[config.mk]
export PLATFORM = asap7
export DESIGN_NAME = rtc_12h_bcd
export DESIGN_NICKNAME = d
export VERILOG_FILES = /design/src/rtl/rtc_pkg.sv /design/src/rtl/bcd2_counter.sv /design/src/rtl/rtc_12h_bcd.sv
export SDC_FILE = /design/constraint.sdc
export NUM_CORES = 1
export LEC_CHECK = 0
export BUFFER_PORTS_ARGS = -buffer_cell BUFx2_ASAP7_75t_R
export CELL_PAD_IN_SITES_DETAIL_PLACEMENT = 1
export CELL_PAD_IN_SITES_GLOBAL_PLACEMENT = 1
export CORE_ASPECT_RATIO = 0.5
export CORE_MARGIN = 1.2
export CORE_UTILIZATION = 45
export CORNER = TC
export CTS_BUF_LIST = BUFx16f_ASAP7_75t_R
export CTS_CLUSTER_DIAMETER = 10
export DETAILED_ROUTE_END_ITERATION = 12
export PLACE_DENSITY_LB_ADDON = 0.2
export SETUP_SLACK_MARGIN = 40.0
export SLEW_MARGIN = 20
export SYNTH_ARGS = -nofsm -noshare
export SYNTH_HDL_FRONTEND = slang
export SYNTH_SLANG_ARGS = --single-unit
[constraint.sdc]
# times in ps, capacitances in fF
create_clock -name clk -period 480 [get_ports clk]
set_input_delay 72 -clock clk [delete_from_list [all_inputs] [get_ports clk]]
set_output_delay 72 -clock clk [all_outputs]
set_load 5 [all_outputs]
[src/rtl/rtc_pkg.sv]
`default_nettype none
// ============================================================================
//  Module      : rtc_pkg
//  Description : Shared types, constants and the BCD field validator for the
//                12-hour BCD real-time clock.
//                Contents:
//                  bcd_digit_t  - one packed BCD digit
//                  RST_HOURS / RST_MIN - time-of-day after reset (midnight)
//                  MIN_MAX / HR_MAX / HR_MIN - field limits in packed BCD
//                  bcd2_legal() - two-digit BCD value is well formed and <= max
//  Revision    : 1.0 - initial release
// ============================================================================
package rtc_pkg;

    typedef logic [3:0] bcd_digit_t;

    localparam logic [7:0] RST_HOURS = 8'h12;
    localparam logic [7:0] RST_MIN   = 8'h00;

    localparam logic [7:0] MIN_MAX   = 8'h59;
    localparam logic [7:0] HR_MAX    = 8'h12;
    localparam logic [7:0] HR_MIN    = 8'h01;

    // With both nibbles restricted to 0..9 a packed BCD value orders the same
    // way as its binary encoding, so a plain magnitude compare is valid.
    function automatic logic bcd2_legal(input logic [7:0] val, input logic [7:0] max);
        return (val[7:4] <= 4'd9) && (val[3:0] <= 4'd9) && (val <= max);
    endfunction

endpackage
`default_nettype wire

[src/rtl/bcd2_counter.sv]
`default_nettype none
// ============================================================================
//  Module      : bcd2_counter
//  Description : Two-digit packed BCD counter with synchronous load and a
//                programmable wrap (wrap_max -> wrap_to).
//                Ports:
//                  clk, rst          - clock, synchronous active-high reset
//                  en                - advance by one this cycle
//                  load, load_val    - overwrite the count (wins over en)
//                  wrap_max, wrap_to - value that wraps, and its successor
//                  q                 - current count
//                  carry             - strobe: this cycle's advance wraps
//  Revision    : 1.0 - initial release
// ============================================================================
module bcd2_counter
    import rtc_pkg::*;
#(
    parameter logic [7:0] RST_VAL = 8'h00
) (
    input  logic       clk,
    input  logic       rst,
    input  logic       en,
    input  logic       load,
    input  logic [7:0] load_val,
    input  logic [7:0] wrap_max,
    input  logic [7:0] wrap_to,
    output logic [7:0] q,
    output logic       carry
);

    logic [7:0] q_q;
    logic [7:0] q_d;
    bcd_digit_t w_units;
    bcd_digit_t w_tens;

    always_comb begin
        w_units = q_q[3:0];
        w_tens  = q_q[7:4];
        q_d     = q_q;
        if (load) begin
            q_d = load_val;
        end else if (en) begin
            if (q_q == wrap_max) begin
                q_d = wrap_to;
            end else if (w_units == 4'd9) begin
                q_d = {w_tens + 4'd1, 4'd0};
            end else begin
                q_d = {w_tens, w_units + 4'd1};
            end
        end
    end

    always_ff @(posedge clk) begin
        if (rst) begin
            q_q <= RST_VAL;
        end else begin
            q_q <= q_d;
        end
    end

    assign q = q_q;

    // Combinational so the next stage advances on the same edge as the wrap.
    assign carry = en && !load && (q_q == wrap_max);

endmodule
`default_nettype wire

[src/rtl/rtc_12h_bcd.sv]
`default_nettype none
// ============================================================================
//  Module      : rtc_12h_bcd
//  Description : Free-running 12-hour real-time clock in packed BCD with an
//                AM/PM flag, a validated one-cycle set handshake and
//                per-second/minute/hour strobes.
//                Ports:
//                  clk, rst                      - clock, sync active-high reset
//                  run                           - 1 = time advances
//                  set_valid, set_hours,
//                  set_minutes, set_pm           - load request and fields
//                  set_ack / set_err             - load accepted / rejected
//                  hours, minutes, seconds, pm   - time of day
//                  sec_pulse, min_pulse,
//                  hour_pulse                    - increment strobes
//  Revision    : 1.0 - initial release
// ============================================================================
module rtc_12h_bcd
    import rtc_pkg::*;
#(
    parameter int TICKS_PER_SEC = 50_000_000
) (
    input  logic       clk,
    input  logic       rst,
    input  logic       run,
    input  logic       set_valid,
    input  logic [7:0] set_hours,
    input  logic [7:0] set_minutes,
    input  logic       set_pm,
    output logic       set_ack,
    output logic       set_err,
    output logic [7:0] hours,
    output logic [7:0] minutes,
    output logic [7:0] seconds,
    output logic       pm,
    output logic       sec_pulse,
    output logic       min_pulse,
    output logic       hour_pulse
);

    localparam int                   C_PRESC_W = (TICKS_PER_SEC > 1) ? $clog2(TICKS_PER_SEC) : 1;
    localparam logic [C_PRESC_W-1:0] C_TERM    = C_PRESC_W'(TICKS_PER_SEC - 1);
    localparam logic [C_PRESC_W-1:0] C_ONE     = C_PRESC_W'(1);

    logic [C_PRESC_W-1:0] presc_q, presc_d;
    logic                 pm_q, pm_d;
    logic                 sec_pulse_q, sec_pulse_d;
    logic                 min_pulse_q, min_pulse_d;
    logic                 hour_pulse_q, hour_pulse_d;
    logic                 set_ack_q, set_ack_d;
    logic                 set_err_q, set_err_d;

    logic                 w_tick;
    logic                 w_fields_legal;
    logic                 w_load_ok;
    logic                 w_load_bad;
    logic                 w_sec_en;
    logic                 w_min_en;
    logic                 w_hr_en;
    logic                 w_hr_wrap;
    logic [7:0]           w_sec;
    logic [7:0]           w_min;
    logic [7:0]           w_hr;

    always_comb begin
        w_tick         = run && (presc_q == C_TERM);
        w_fields_legal = bcd2_legal(set_hours, HR_MAX) && (set_hours >= HR_MIN)
                         && bcd2_legal(set_minutes, MIN_MAX);
        w_load_ok      = set_valid && w_fields_legal;
        w_load_bad     = set_valid && !w_fields_legal;
        // Any load request swallows a coincident tick so the time never
        // moves on the edge that services set_valid.
        w_sec_en       = w_tick && !set_valid;
    end

    bcd2_counter #(.RST_VAL(RST_MIN)) u_sec (
        .clk      (clk),
        .rst      (rst),
        .en       (w_sec_en),
        .load     (w_load_ok),
        .load_val (8'h00),
        .wrap_max (MIN_MAX),
        .wrap_to  (8'h00),
        .q        (w_sec),
        .carry    (w_min_en)
    );

    bcd2_counter #(.RST_VAL(RST_MIN)) u_min (
        .clk      (clk),
        .rst      (rst),
        .en       (w_min_en),
        .load     (w_load_ok),
        .load_val (set_minutes),
        .wrap_max (MIN_MAX),
        .wrap_to  (8'h00),
        .q        (w_min),
        .carry    (w_hr_en)
    );

    bcd2_counter #(.RST_VAL(RST_HOURS)) u_hr (
        .clk      (clk),
        .rst      (rst),
        .en       (w_hr_en),
        .load     (w_load_ok),
        .load_val (set_hours),
        .wrap_max (HR_MAX),
        .wrap_to  (HR_MIN),
        .q        (w_hr),
        .carry    (w_hr_wrap)
    );

    always_comb begin
        presc_d      = presc_q;
        pm_d         = pm_q;
        sec_pulse_d  = w_sec_en;
        min_pulse_d  = w_min_en;
        hour_pulse_d = w_hr_en;
        set_ack_d    = w_load_ok;
        set_err_d    = w_load_bad;

        if (w_load_ok) begin
            presc_d = '0;
        end else if (run) begin
            presc_d = w_tick ? '0 : presc_q + C_ONE;
        end

        // Meridiem flips entering 12 o'clock; the 12 -> 01 wrap keeps it.
        if (w_load_ok) begin
            pm_d = set_pm;
        end else if (w_hr_en && !w_hr_wrap && (w_hr == 8'h11)) begin
            pm_d = ~pm_q;
        end
    end

    always_ff @(posedge clk) begin
        if (rst) begin
            presc_q      <= '0;
            pm_q         <= 1'b0;
            sec_pulse_q  <= 1'b0;
            min_pulse_q  <= 1'b0;
            hour_pulse_q <= 1'b0;
            set_ack_q    <= 1'b0;
            set_err_q    <= 1'b0;
        end else begin
            presc_q      <= presc_d;
            pm_q         <= pm_d;
            sec_pulse_q  <= sec_pulse_d;
            min_pulse_q  <= min_pulse_d;
            hour_pulse_q <= hour_pulse_d;
            set_ack_q    <= set_ack_d;
            set_err_q    <= set_err_d;
        end
    end

    assign hours      = w_hr;
    assign minutes    = w_min;
    assign seconds    = w_sec;
    assign pm         = pm_q;
    assign sec_pulse  = sec_pulse_q;
    assign min_pulse  = min_pulse_q;
    assign hour_pulse = hour_pulse_q;
    assign set_ack    = set_ack_q;
    assign set_err    = set_err_q;

endmodule
`default_nettype wire

=== Word-level counts from Yosys, hierarchy flattened ===
Index checks and enable logic that the tools add are counted.

* Register bits after elaboration: 56
* Latch bits: 0
* Memory bits (writable): 0
* Bits in read-only memories: 0
* Output and inout port bits: 30
* Memories: 0

* Add/sub/neg operators: 7
* $mul: 0
* Div/mod/pow operators: 0
* Order comparisons: 7
* Eq/ne operators: 8
* Shifts and indexed selects: 0
* Mux-type cells: 13
* Bitwise gates (word level): 1
* Reduce and logical (&&, ||, !) cells: 32

{| class="wikitable"
|+ Operators by type and width
! kind !! count
|-
| $mux W8 || 10
|-
| $add A26 B1 Y26 const B || 1
|-
| $eq A26 B26 Y1 const B || 1
|-
| $mux W26 || 1
|-
| $add A4 B1 Y4 const B || 6
|-
| $logic_and A1 B1 Y1 || 18
|-
| $eq A8 B5 Y1 const B || 2
|-
| $eq A8 B7 Y1 const B || 2
|-
| $le A4 B4 Y1 const B || 4
|-
| $eq A4 B4 Y1 const B || 3
|-
| $ge A8 B1 Y1 const B || 1
|-
| $le A8 B5 Y1 const B || 1
|-
| $le A8 B7 Y1 const B || 1
|-
| $reduce_bool A2 Y1 || 4
|-
| $reduce_and A2 Y1 || 3
|-
| $reduce_bool A3 Y1 || 2
|-
| $logic_not A1 Y1 || 4
|-
| $mux W1 || 2
|-
| $reduce_or A2 Y1 || 1
|-
| $not A1 Y1 || 1
|}

=== Longest topological paths before layout ===
Gate-level depths: netlist of the first run.

* Depth in word-level cells: 18
* Gate-level depth with buffers: 9

=== Modules after synthesis ===
A second synthesis of the first run with hierarchy kept.

* Cell total of the unflattened synthesis: 466
* Area total of the unflattened synthesis: 58.539 µm²

{| class="wikitable"
|+ By module, submodules not included
! module !! times used !! cells an instance !! area an instance (µm²) !! seq. area each (µm²)
|-
| rtc_12h_bcd || 1 || 178 || 24.057 || 9.331
|-
| bcd2_counter at u_min ... || 2 || 95 || 11.387 || 2.333
|-
| bcd2_counter at u_hr || 1 || 98 || 11.708 || 2.333
|}

=== Worst setup path after synthesis of the first run ===
No wires, ideal clock.

* Kind: register to register
* Start: register presc_q[0]
* End: register u_hr.q_q[5], in the netlist u_hr.q[5]
* Arrival: 344.2 ps
* Setup slack: 118.0 ps
* Cell stages (with the launch flop): 10
* Buffers on the path: 3
* Cell sequence: DFFHQNx1 > OR4x1 > OR4x1 > BUFx6f > OR4x1 > BUFx6f > OR5x1 > BUFx3 > NOR3x1 > OA21x2

* Word-level cells in the longest chain between the ends: 9

{| class="wikitable"
|+ Ends and longest elaborated chain
! what !! RTL line !! source
|-
| from (decl) || rtc_12h_bcd.sv:45 || <nowiki>logic [C_PRESC_W-1:0] presc_q, presc_d;</nowiki>
|-
| from (signal assigned) || rtc_12h_bcd.sv:145 || <nowiki>presc_q <= presc_d;</nowiki>
|-
| $eq A26 B26 Y1 || rtc_12h_bcd.sv:66 || <nowiki>w_tick = run && (presc_q == C_TERM);</nowiki>
|-
| $logic_and A1 B1 Y1 || rtc_12h_bcd.sv:66 ||
|-
| $logic_and A1 B1 Y1 || rtc_12h_bcd.sv:73 || <nowiki>w_sec_en = w_tick && !set_valid;</nowiki>
|-
| $logic_and A1 B1 Y1 (4 in series) || bcd2_counter.sv:64 || <nowiki>assign carry = en && !load && (q_q == wrap_max);</nowiki>
|-
| $reduce_bool A2 Y1 (no line) || - ||
|-
| $reduce_and A2 Y1 (no line) || - ||
|-
| to (signal assigned) || bcd2_counter.sv:57 || <nowiki>q_q <= q_d;</nowiki>
|-
| to (decl) || bcd2_counter.sv:31 || <nowiki>logic [7:0] q_q;</nowiki>
|}

Every way passes these cells.
A chain may end at the register's enable or synchronous reset.

=== Worst setup path after layout of the first run ===
Same ends and word-level chain as after synthesis.

==> impl_metrics.toml, run 1 <==
[synth]
syn-num-nets = 378
syn_inst = 357
async_reset_ff_share_pct = 0
netlist_area_sq_um = 45.27
synthFlopType = "DFFHQNx1"
synth_cell_types = 34
syn_avg_cell_area_sq_um = 0.1268
synth-seq-cells = 56
yosysSeqAreaShare_pct = 36.07
yosysWarningCount = 1

[floorplanning]
die_area_sq_um = 157.4
core_area_sq_um = 95.13
dieHeight_microns = 9.492
io_pins = 51
start_util_pct = 47.59
rows = 25
die_w_microns = 16.58

[drt]
dr_total_vias = 3416
wl_microns = 971
dr.pass1.iters = 3
drtIter0Drc = 52
vias_per_cell = 7.591
ant_nets = 0
post_drt_wl_per_cell_microns = 2.158
route.detailed.drc = 0

[place]
hpwlAfterDp_microns = 727.4
dp_slack_ps = 80.34
finalWeightedCongestion = 0.5554
placed_area_sq_um = 49.13
numPortBuffers = 50
numPlacedInstances = 442

[worst_setup_path]
startpoint_type = "register"
path_max_fanout = 11
cp.buffers_inverters = 0
crit_top_cell = "OR4x1"
path_delay_family = "simple AND/OR/NAND/NOR gates"
cpPeakStageDelay_ps = 79
cp_slowest_cell = "OR4x1"
cp.required_ps = 510
path_cells = "OR4x1 -> OR4x1 -> OR4x1 -> OR5x1 -> NOR3x1 -> OA21x2"
worstSetupPathType = "register to register"
end_kind = "register"
arrival_ps = 429

[timing]
hold_viol = 0
tightest_slew_ps = 116.9
timing.final.crit_share_pct = 83.02
fin_crit_ps = 398.5
fmax_mhz = 2509
setup_viol = 0
max_slew_margin_pct = 63.45
skew_ps = 3.198
rsz0062_at_grt = "no"
fin_ws_ps = 81.48
drv_slew = 0
fin_setup_tns_ps = 0

[global_route]
grt_max_degree = 22
grt_usage_pct = 7.519
grt_pass1_wl_microns = 1569
grt_pass1_vias = 3321
grt-ovfl-total = 0

[clock_tree]
cts_resized = 0
clkTransAtPathRegs_ps = 14
clock-sinks = 56
numCtsBuffers = 5
cts_tree = "built"
clock_latency_ps = 42
cts.htree.levels = 2
ctsHoldBuffers = 0
cts-root-buf = "BUFx16f"
clockBufferDepth = 2
postCtsSetupBuffers = 0

[layout]
layout_common_cells = "56 x DFFHQNx1, 50 x BUFx2, 38 x INVx1, 31 x AND3x1, 25 x OR3x1"
design_area_sq_um = 50.97
drive_above_1_share_pct = 35.50
final_cells = 450
final_common_cell = "DFFHQNx1"
fin_nets = 420
fin_util_pct = 53.58
synthToLayoutAreaGrowth_pct = 12.59
n_antenna_cell = 0

[pwr]
max-vdd-ir-drop_v = 0.002365
leakage_nw = 50.74
power.density_nw_per_um2 = 5559

[status]
status = "completed"

[job]
drv_cap = 0

[min_path]
hold_path.class = "input port to register"
[registers in the layout, indices dropped and copies added, names as in the netlist]
signal,cells
set_ack,1
u_hr.q,8
sec_pulse,1
u_sec.q,8
min_pulse,1
pm,1
set_err,1
hour_pulse,1
presc_q,26
u_min.q,8
[power by group]
part	internal (mW)	switching (mW)	total, mW	leakage (nW)
clock	0.0749	0.0545	0.129	2.81
sequential	0.140	0.00103	0.141	12.2
combinational	0.00539	0.00731	0.0127	35.7
[Yosys cell counts, types with 6 or more instances]
cell type | n | share of area (%)
AND2x2 | 20 | 3.9
AND3x1 | 31 | 6.0
AND4x1 | 6 | 1.4
AO21x1 | 13 | 2.5
BUFx2 | 13 | 2.1
DFFHQNx1 | 56 | 36
INVx1 | 38 | 3.7
NAND2x1 | 21 | 4.1
NOR2x1 | 7 | 1.4
OA211x2 | 11 | 2.8
OA21x2 | 10 | 2.3
OAI21x1 | 9 | 2.3
OR2x2 | 11 | 2.1
OR3x1 | 25 | 4.8
OR4x1 | 21 | 4.7
OR5x1 | 11 | 2.8
XNOR2x2 | 10 | 3.5
XOR2x2 | 10 | 3.5
[per-layer routing]
layer	up-vias	wire length [microns]	GRT usage, %
M1	1339	-	-
M2	1874	391	16.12
M3	162	480	15.94
M4	41	61	2.122
M5	0	36	2.004
M6	0	0	0
M7	-	0	0
[through the flow]
step | power [mW] | hold slack (ps)
5_1_grt | 0.2881 | 57.26
3_3_place_gp | 0.1576 | 69.08
4_1_cts | 0.2840 | 56.35
3_5_place_dp | 0.1579 | 68.76
6_report | 0.2833 | 56.30
2_1_floorplan | 0.1525 | 66.67
[cell type report]
type	instances	area, sq um
Clock inverter	3	0.2333
Timing Repair Buffer	53	3.907
Multi-Input combinational cell	242	25.60
Fill cell	662	44.16
Tap cell	50	1.458
Sequential cell	56	16.33
Inverter	41	1.837
Clock buffer	5	1.604
[worst reg2reg max path, delay by kind of cell, from the launching register on]
| family | cells | stage delay, ps |
|---|---|---|
| compound gates | 1 | 25 |
| flops | 1 | 68 |
| simple gates | 5 | 293 |
[cells by family (layout without fill, tap and decap cells)]
kind of cell	after synthesis	after routing	share of synthesized area [%]
buffers and inverters	59	102	7.375
xor gates and xnor gates	20	20	7.085
and+or+nand+nor	165	165	35.04
DFF	56	56	36.07
AOI/OAI and AO/OA	57	57	14.43
[final timing paths]
path / slack [ps] / start / cells past startpoint / to
worst min-delay path: 56 / set_minutes[6] / 2 / u_min.q[6]
worst max register to register: 81 / presc_q[0] / 6 / u_hr.q[5]
worst min register to register: 70 / presc_q[4] / 2 / presc_q[4]
worst max-delay path: 81 / presc_q[0] / 6 / u_hr.q[5]
Power figures use the tool's default switching activity.
==> inputs of run 2 (changes only) <==
==> constraint.sdc (replaced) <==
# times in ps, capacitances in fF
create_clock -name clk -period 370 [get_ports clk]
set_input_delay 55.5 -clock clk [delete_from_list [all_inputs] [get_ports clk]]
set_output_delay 55.5 -clock clk [all_outputs]
set_load 5 [all_outputs]
==> run 2 against run 1 <==
Against the previous run: non-clock buffer count rose by 38; register-to-register slack got worse by 42 ps; utilization rose by 3.6 points; design area rose by 6.8%; maximum frequency grew 21%; combinational power up 43%; worst setup slack lost 42 ps; clock skew up 0.41 ps; critical path depth up 1; sequential power rose by 30%; critical path type unchanged; largest cell class unchanged; largest power group unchanged.
==> impl_metrics.toml, run 2 (synthesis gave the netlist of run 1 again) <==
[floorplanning]
die_area_sq_um = 157.4
io_pins = 51
die_w_microns = 16.58
core_area_sq_um = 95.13
rows = 25
start_util_pct = 47.59
dieHeight_microns = 9.492

[clock_tree]
numCtsBuffers = 5
cts_tree = "built"
clkTransAtPathRegs_ps = 13
clock_latency_ps = 43
clock-sinks = 56
clockBufferDepth = 2
cts.htree.levels = 2
cts-root-buf = "BUFx16f"

[pwr]
power.density_nw_per_um2 = 6691
p_seq_share_pct = 50.2
share_comb_of_total_power_pct = 5.0
switching_share_pct = 21.55
leakage_nw = 58.73
p_switching_mw = 0.07851
max-vdd-ir-drop_v = 0.002556
pwr-share-clk_pct = 44.9
p_int_mw = 0.2857

[timing]
fin_setup_tns_ps = 0
max_slew_margin_pct = 75.62
timing.final.crit_share_pct = 89.21
skew_ps = 3.607
drv_slew = 0
tightest_slew_ps = 78.02
fin_crit_ps = 330.1
holdWs_ps = 38.74
hold_viol = 0
rsz0062_at_grt = "yes"
setup_viol = 0
fmax_mhz = 3030
fin_ws_ps = 39.94

[job]
drv_cap = 0

[place]
placed_area_sq_um = 51.32
dp_slack_ps = 9.596
hpwlAfterDp_microns = 745.7
finalWeightedCongestion = 0.5424
numPortBuffers = 50

[layout]
seq_area_sq_um = 16.33
design_area_sq_um = 54.44
synthToLayoutAreaGrowth_pct = 20.26
n_antenna_cell = 0
largest_register_ffs = 26
drive_above_1_share_pct = 41.23
multi_input_area_sq_um = 25.75
layout_common_cells = "56 x DFFHQNx1, 50 x BUFx2, 40 x BUFx3, 39 x INVx1, 31 x AND3x1"
top_register = "presc_q"
fillers = 705
final_common_cell = "DFFHQNx1"
fin_nets = 459

[worst_setup_path]
end_kind = "register"
path_max_fanout = 6
reg2reg_setup_slack_ps = 40
startpoint = "presc_q[5]"
arrival_ps = 357
r2r-end = "u_min.q[1]"
reg2regPathDepth = 7
r2r-start = "presc_q[5]"
startpoint_type = "register"
cp.required_ps = 397
worstSetupPathType = "register to register"
crit_end = "u_min.q[1]"

[drt]
dr.pass1.iters = 3
ant_nets = 0
post_drt_wl_per_cell_microns = 2.041
wl_microns = 998
route.detailed.drc = 0
vias_per_cell = 7.225
drtIter0Drc = 98
dr_total_vias = 3533

[global_route]
grt-busiest-layer = "M3"
grt_pass1_wl_microns = 1617
use_m2_pct = 16.44
grt-ovfl-total = 0
grt_pass1_vias = 3503
grt_max_degree = 25
use_m4_pct = 2.049
grt_usage_pct = 7.751
grt_use_m3_pct = 16.62

[min_path]
hold_path.class = "input port to register"

[status]
status = "completed"
## run 2: cell types whose count changed in the layout (fill, tap and decap cells not counted), sizes merged
cell	change
OR5	+1
BUF	+38
## run 2: worst min path at each step
| stage | depth (start not counted) | end | slack (ps) | startpoint |
|---|---|---|---|---|
| floorplan | 1 | set_err | 57 | set_valid |
| global placement | 2 | presc_q[4] | 69 | presc_q[4] |
| detailed placement | 2 | presc_q[2] | 69 | presc_q[2] |
| CTS | 2 | u_min.q[6] | 38 | set_minutes[6] |
| global route | 2 | u_min.q[6] | 39 | set_minutes[6] |
| finish | 2 | u_min.q[6] | 39 | set_minutes[6] |
## run 2: worst max-delay path, cell delays in order (launching register included)
cell,delay [ps]
DFFHQNx1,53
OR4x1,47
OR4x1,44
OR4x2,55
BUFx6f,26
OR4x1,36
OA211x2,37
AOI211x1,15
## run 2: power by group through the flow
| stage | Clock [mW] | Combinational, mW | Sequential, mW |
|---|---|---|---|
| floorplan | 0 | 0.00993 | 0.188 |
| global placement | 0 | 0.0179 | 0.188 |
| detailed placement | 0 | 0.0182 | 0.188 |
| CTS | 0.164 | 0.0182 | 0.183 |
| global route | 0.171 | 0.0191 | 0.182 |
| finish | 0.163 | 0.0181 | 0.183 |
## run 2: cell type report
class	instances	area share, %
Multi-Input combinational cell	243	47.30
Sequential cell	56	29.99
Timing Repair Buffer	91	13.39
Inverter	41	3.374
Clock buffer	5	2.946
Tap cell	50	2.678
Clock inverter	3	0.3214
## run 2: per-layer routing
metal  share of wire [%]  routed length [microns]
M3                    50                      501
M4                   7.1                       71
M2                    39                      391
M6                     0                        0
M7                     0                        0
M5                   3.4                       34
## run 2: timing repair
action,in CTS,in global routing
cloned,0,1
setup buffers,10,3
hold buffers,0,0
pin swaps,9,20
endpoints found under the setup margin,20,13
resized for setup,4,0
## run 2: through the flow
step / total power, mW / util (%) / std cells
2_1_floorplan: 0.1979 / - / 357
3_3_place_gp: 0.2056 / 53.95 / 467
3_5_place_dp: 0.2058 / 53.95 / 467
4_1_cts: 0.3651 / 56.83 / 485
5_1_grt: 0.3725 / 57.23 / 489
6_report: 0.3643 / 57.23 / 489
==> inputs of run 3 (changes only) <==
--- a/config.mk
+++ b/config.mk
@@ -16,7 +16,6 @@
 export CTS_CLUSTER_DIAMETER = 10
 export DETAILED_ROUTE_END_ITERATION = 12
 export PLACE_DENSITY_LB_ADDON = 0.2
-export SETUP_SLACK_MARGIN = 40.0
 export SLEW_MARGIN = 20
 export SYNTH_ARGS = -nofsm -noshare
 export SYNTH_HDL_FRONTEND = slang
==> run 3 against run 2 <==
Against the previous run: routed wire length rose by 0.70%; hold slack improved by 0.66 ps; power barely moved; cell count fell by 3.1%; largest power group unchanged; die area did not move; worst setup slack got worse by 26 ps; combinational power barely moved; utilization fell by 1.4 points; critical path depth fell by 1; highest routed layer unchanged.
==> impl_metrics.toml, run 3 (synthesis gave the netlist of run 1 again) <==
[worst_setup_path]
startpoint_type = "register"
end_kind = "register"
path_max_fanout = 10
path_delay_family = "simple AND/OR/NAND/NOR gates"
crit_top_cell = "OR4x1"
path_cells = "OR4x1 -> OR4x1 -> OR4x1 -> OR5x1 -> NOR3x1 -> OA21x2"
cp_slowest_cell = "OR5x1"
cp.buffers_inverters = 0
cpPeakStageDelay_ps = 72
arrival_ps = 387
cp.required_ps = 400
worstSetupPathType = "register to register"

[floorplanning]
core_area_sq_um = 95.13
start_util_pct = 47.59
rows = 25
io_pins = 51
die_area_sq_um = 157.4
die_w_microns = 16.58
dieHeight_microns = 9.492

[pwr]
max-vdd-ir-drop_v = 0.002473
p_int_mw = 0.2857
switching_share_pct = 21.57
pwr-share-clk_pct = 44.8
share_comb_of_total_power_pct = 5.1
power.density_nw_per_um2 = 6858
p_switching_mw = 0.07859
p_seq_share_pct = 50.1
leakage_nw = 55.74

[timing]
fin_setup_tns_ps = 0
tightest_slew_ps = 78.95
timing.final.crit_share_pct = 96.27
drv_slew = 0
setup_viol = 0
max_slew_margin_pct = 75.33
rsz0062_at_grt = "no"
hold_viol = 0
fin_ws_ps = 13.80
fin_crit_ps = 356.2
fmax_mhz = 2807
skew_ps = 3.642

[global_route]
use_m4_pct = 2.244
grt_usage_pct = 7.969
grt_pass1_wl_microns = 1633
grt_use_m3_pct = 17.30
grt-ovfl-total = 0
grt-busiest-layer = "M3"
grt_pass1_vias = 3483
use_m2_pct = 16.58
grt_max_degree = 17

[place]
numPortBuffers = 50
placed_area_sq_um = 51.38
finalWeightedCongestion = 0.5478
dp_slack_ps = 9.265
hpwlAfterDp_microns = 779.5

[drt]
drtIter0Drc = 78
wl_m2_microns = 390
dr_total_vias = 3523
vias_per_cell = 7.432
route.detailed.drc = 0
post_drt_wl_per_cell_microns = 2.120
dr.pass1.iters = 3
wl_m4_microns = 62
ant_nets = 0
wl_microns = 1005
m3WireLength_microns = 517

[status]
status = "completed"

[clock_tree]
cts.htree.levels = 2
clkTransAtPathRegs_ps = 13
ctsHoldBuffers = 0
numCtsBuffers = 5
clock_latency_ps = 43
cts_tree = "built"
clockBufferDepth = 2
cts-root-buf = "BUFx16f"
cts_resized = 0
clock-sinks = 56
postCtsSetupBuffers = 0

[layout]
fin_nets = 445
fin_util_pct = 55.85
design_area_sq_um = 53.13
layout_common_cells = "56 x DFFHQNx1, 50 x BUFx2, 38 x INVx1, 31 x AND3x1, 27 x BUFx3"
synthToLayoutAreaGrowth_pct = 17.36
largest_register_ffs = 26
drive_above_1_share_pct = 39.15
top_register = "presc_q"
n_antenna_cell = 0
final_common_cell = "DFFHQNx1"

[min_path]
hold_path.class = "input port to register"

[job]
drv_cap = 0
run 3: worst paths after layout:
kind | startpoint | to | slack [ps] | depth (start not counted)
worst max-delay path | presc_q[15] | u_hr.q[5] | 14 | 6
worst min-delay path | set_minutes[6] | u_min.q[6] | 39 | 2
worst max register to register | presc_q[15] | u_hr.q[5] | 14 | 6
worst min register to register | presc_q[2] | presc_q[2] | 71 | 2
run 3: area by class of cell:
type	instances	area [sq um]
inverter	41	1.837
clock buffer	5	1.604
sequential	56	16.33
multi-input combinational	242	25.60
tap	50	1.458
timing repair buffer	78	6.153
clock inverter	2	0.1458
fill	701	42.01
run 3: metal layers:
metal,part of all wire (%),up-vias
M7,0,-
M6,0,0
M2,39,1936
M5,3.5,0
M1,-,1388
M4,6.2,42
M3,51,157
run 3: through the flow:
step                      cells  total power [mW]  hold slack, ps
after global placement      467            0.2058           68.51
after global routing        474            0.3717           39.00
after detailed placement    467            0.2061           69.67
after CTS                   474            0.3658           38.96
final                       474            0.3644           39.41
after floorplan             357            0.1979           57.35
run 3: power groups by stage:
stage / Clock, mW / Combinational [mW] / Sequential, mW
2_1_floorplan: 0 / 0.00991 / 0.188
3_3_place_gp: 0 / 0.0181 / 0.188
3_5_place_dp: 0 / 0.0184 / 0.188
4_1_cts: 0.164 / 0.0185 / 0.183
5_1_grt: 0.170 / 0.0193 / 0.182
6_report: 0.163 / 0.0184 / 0.183
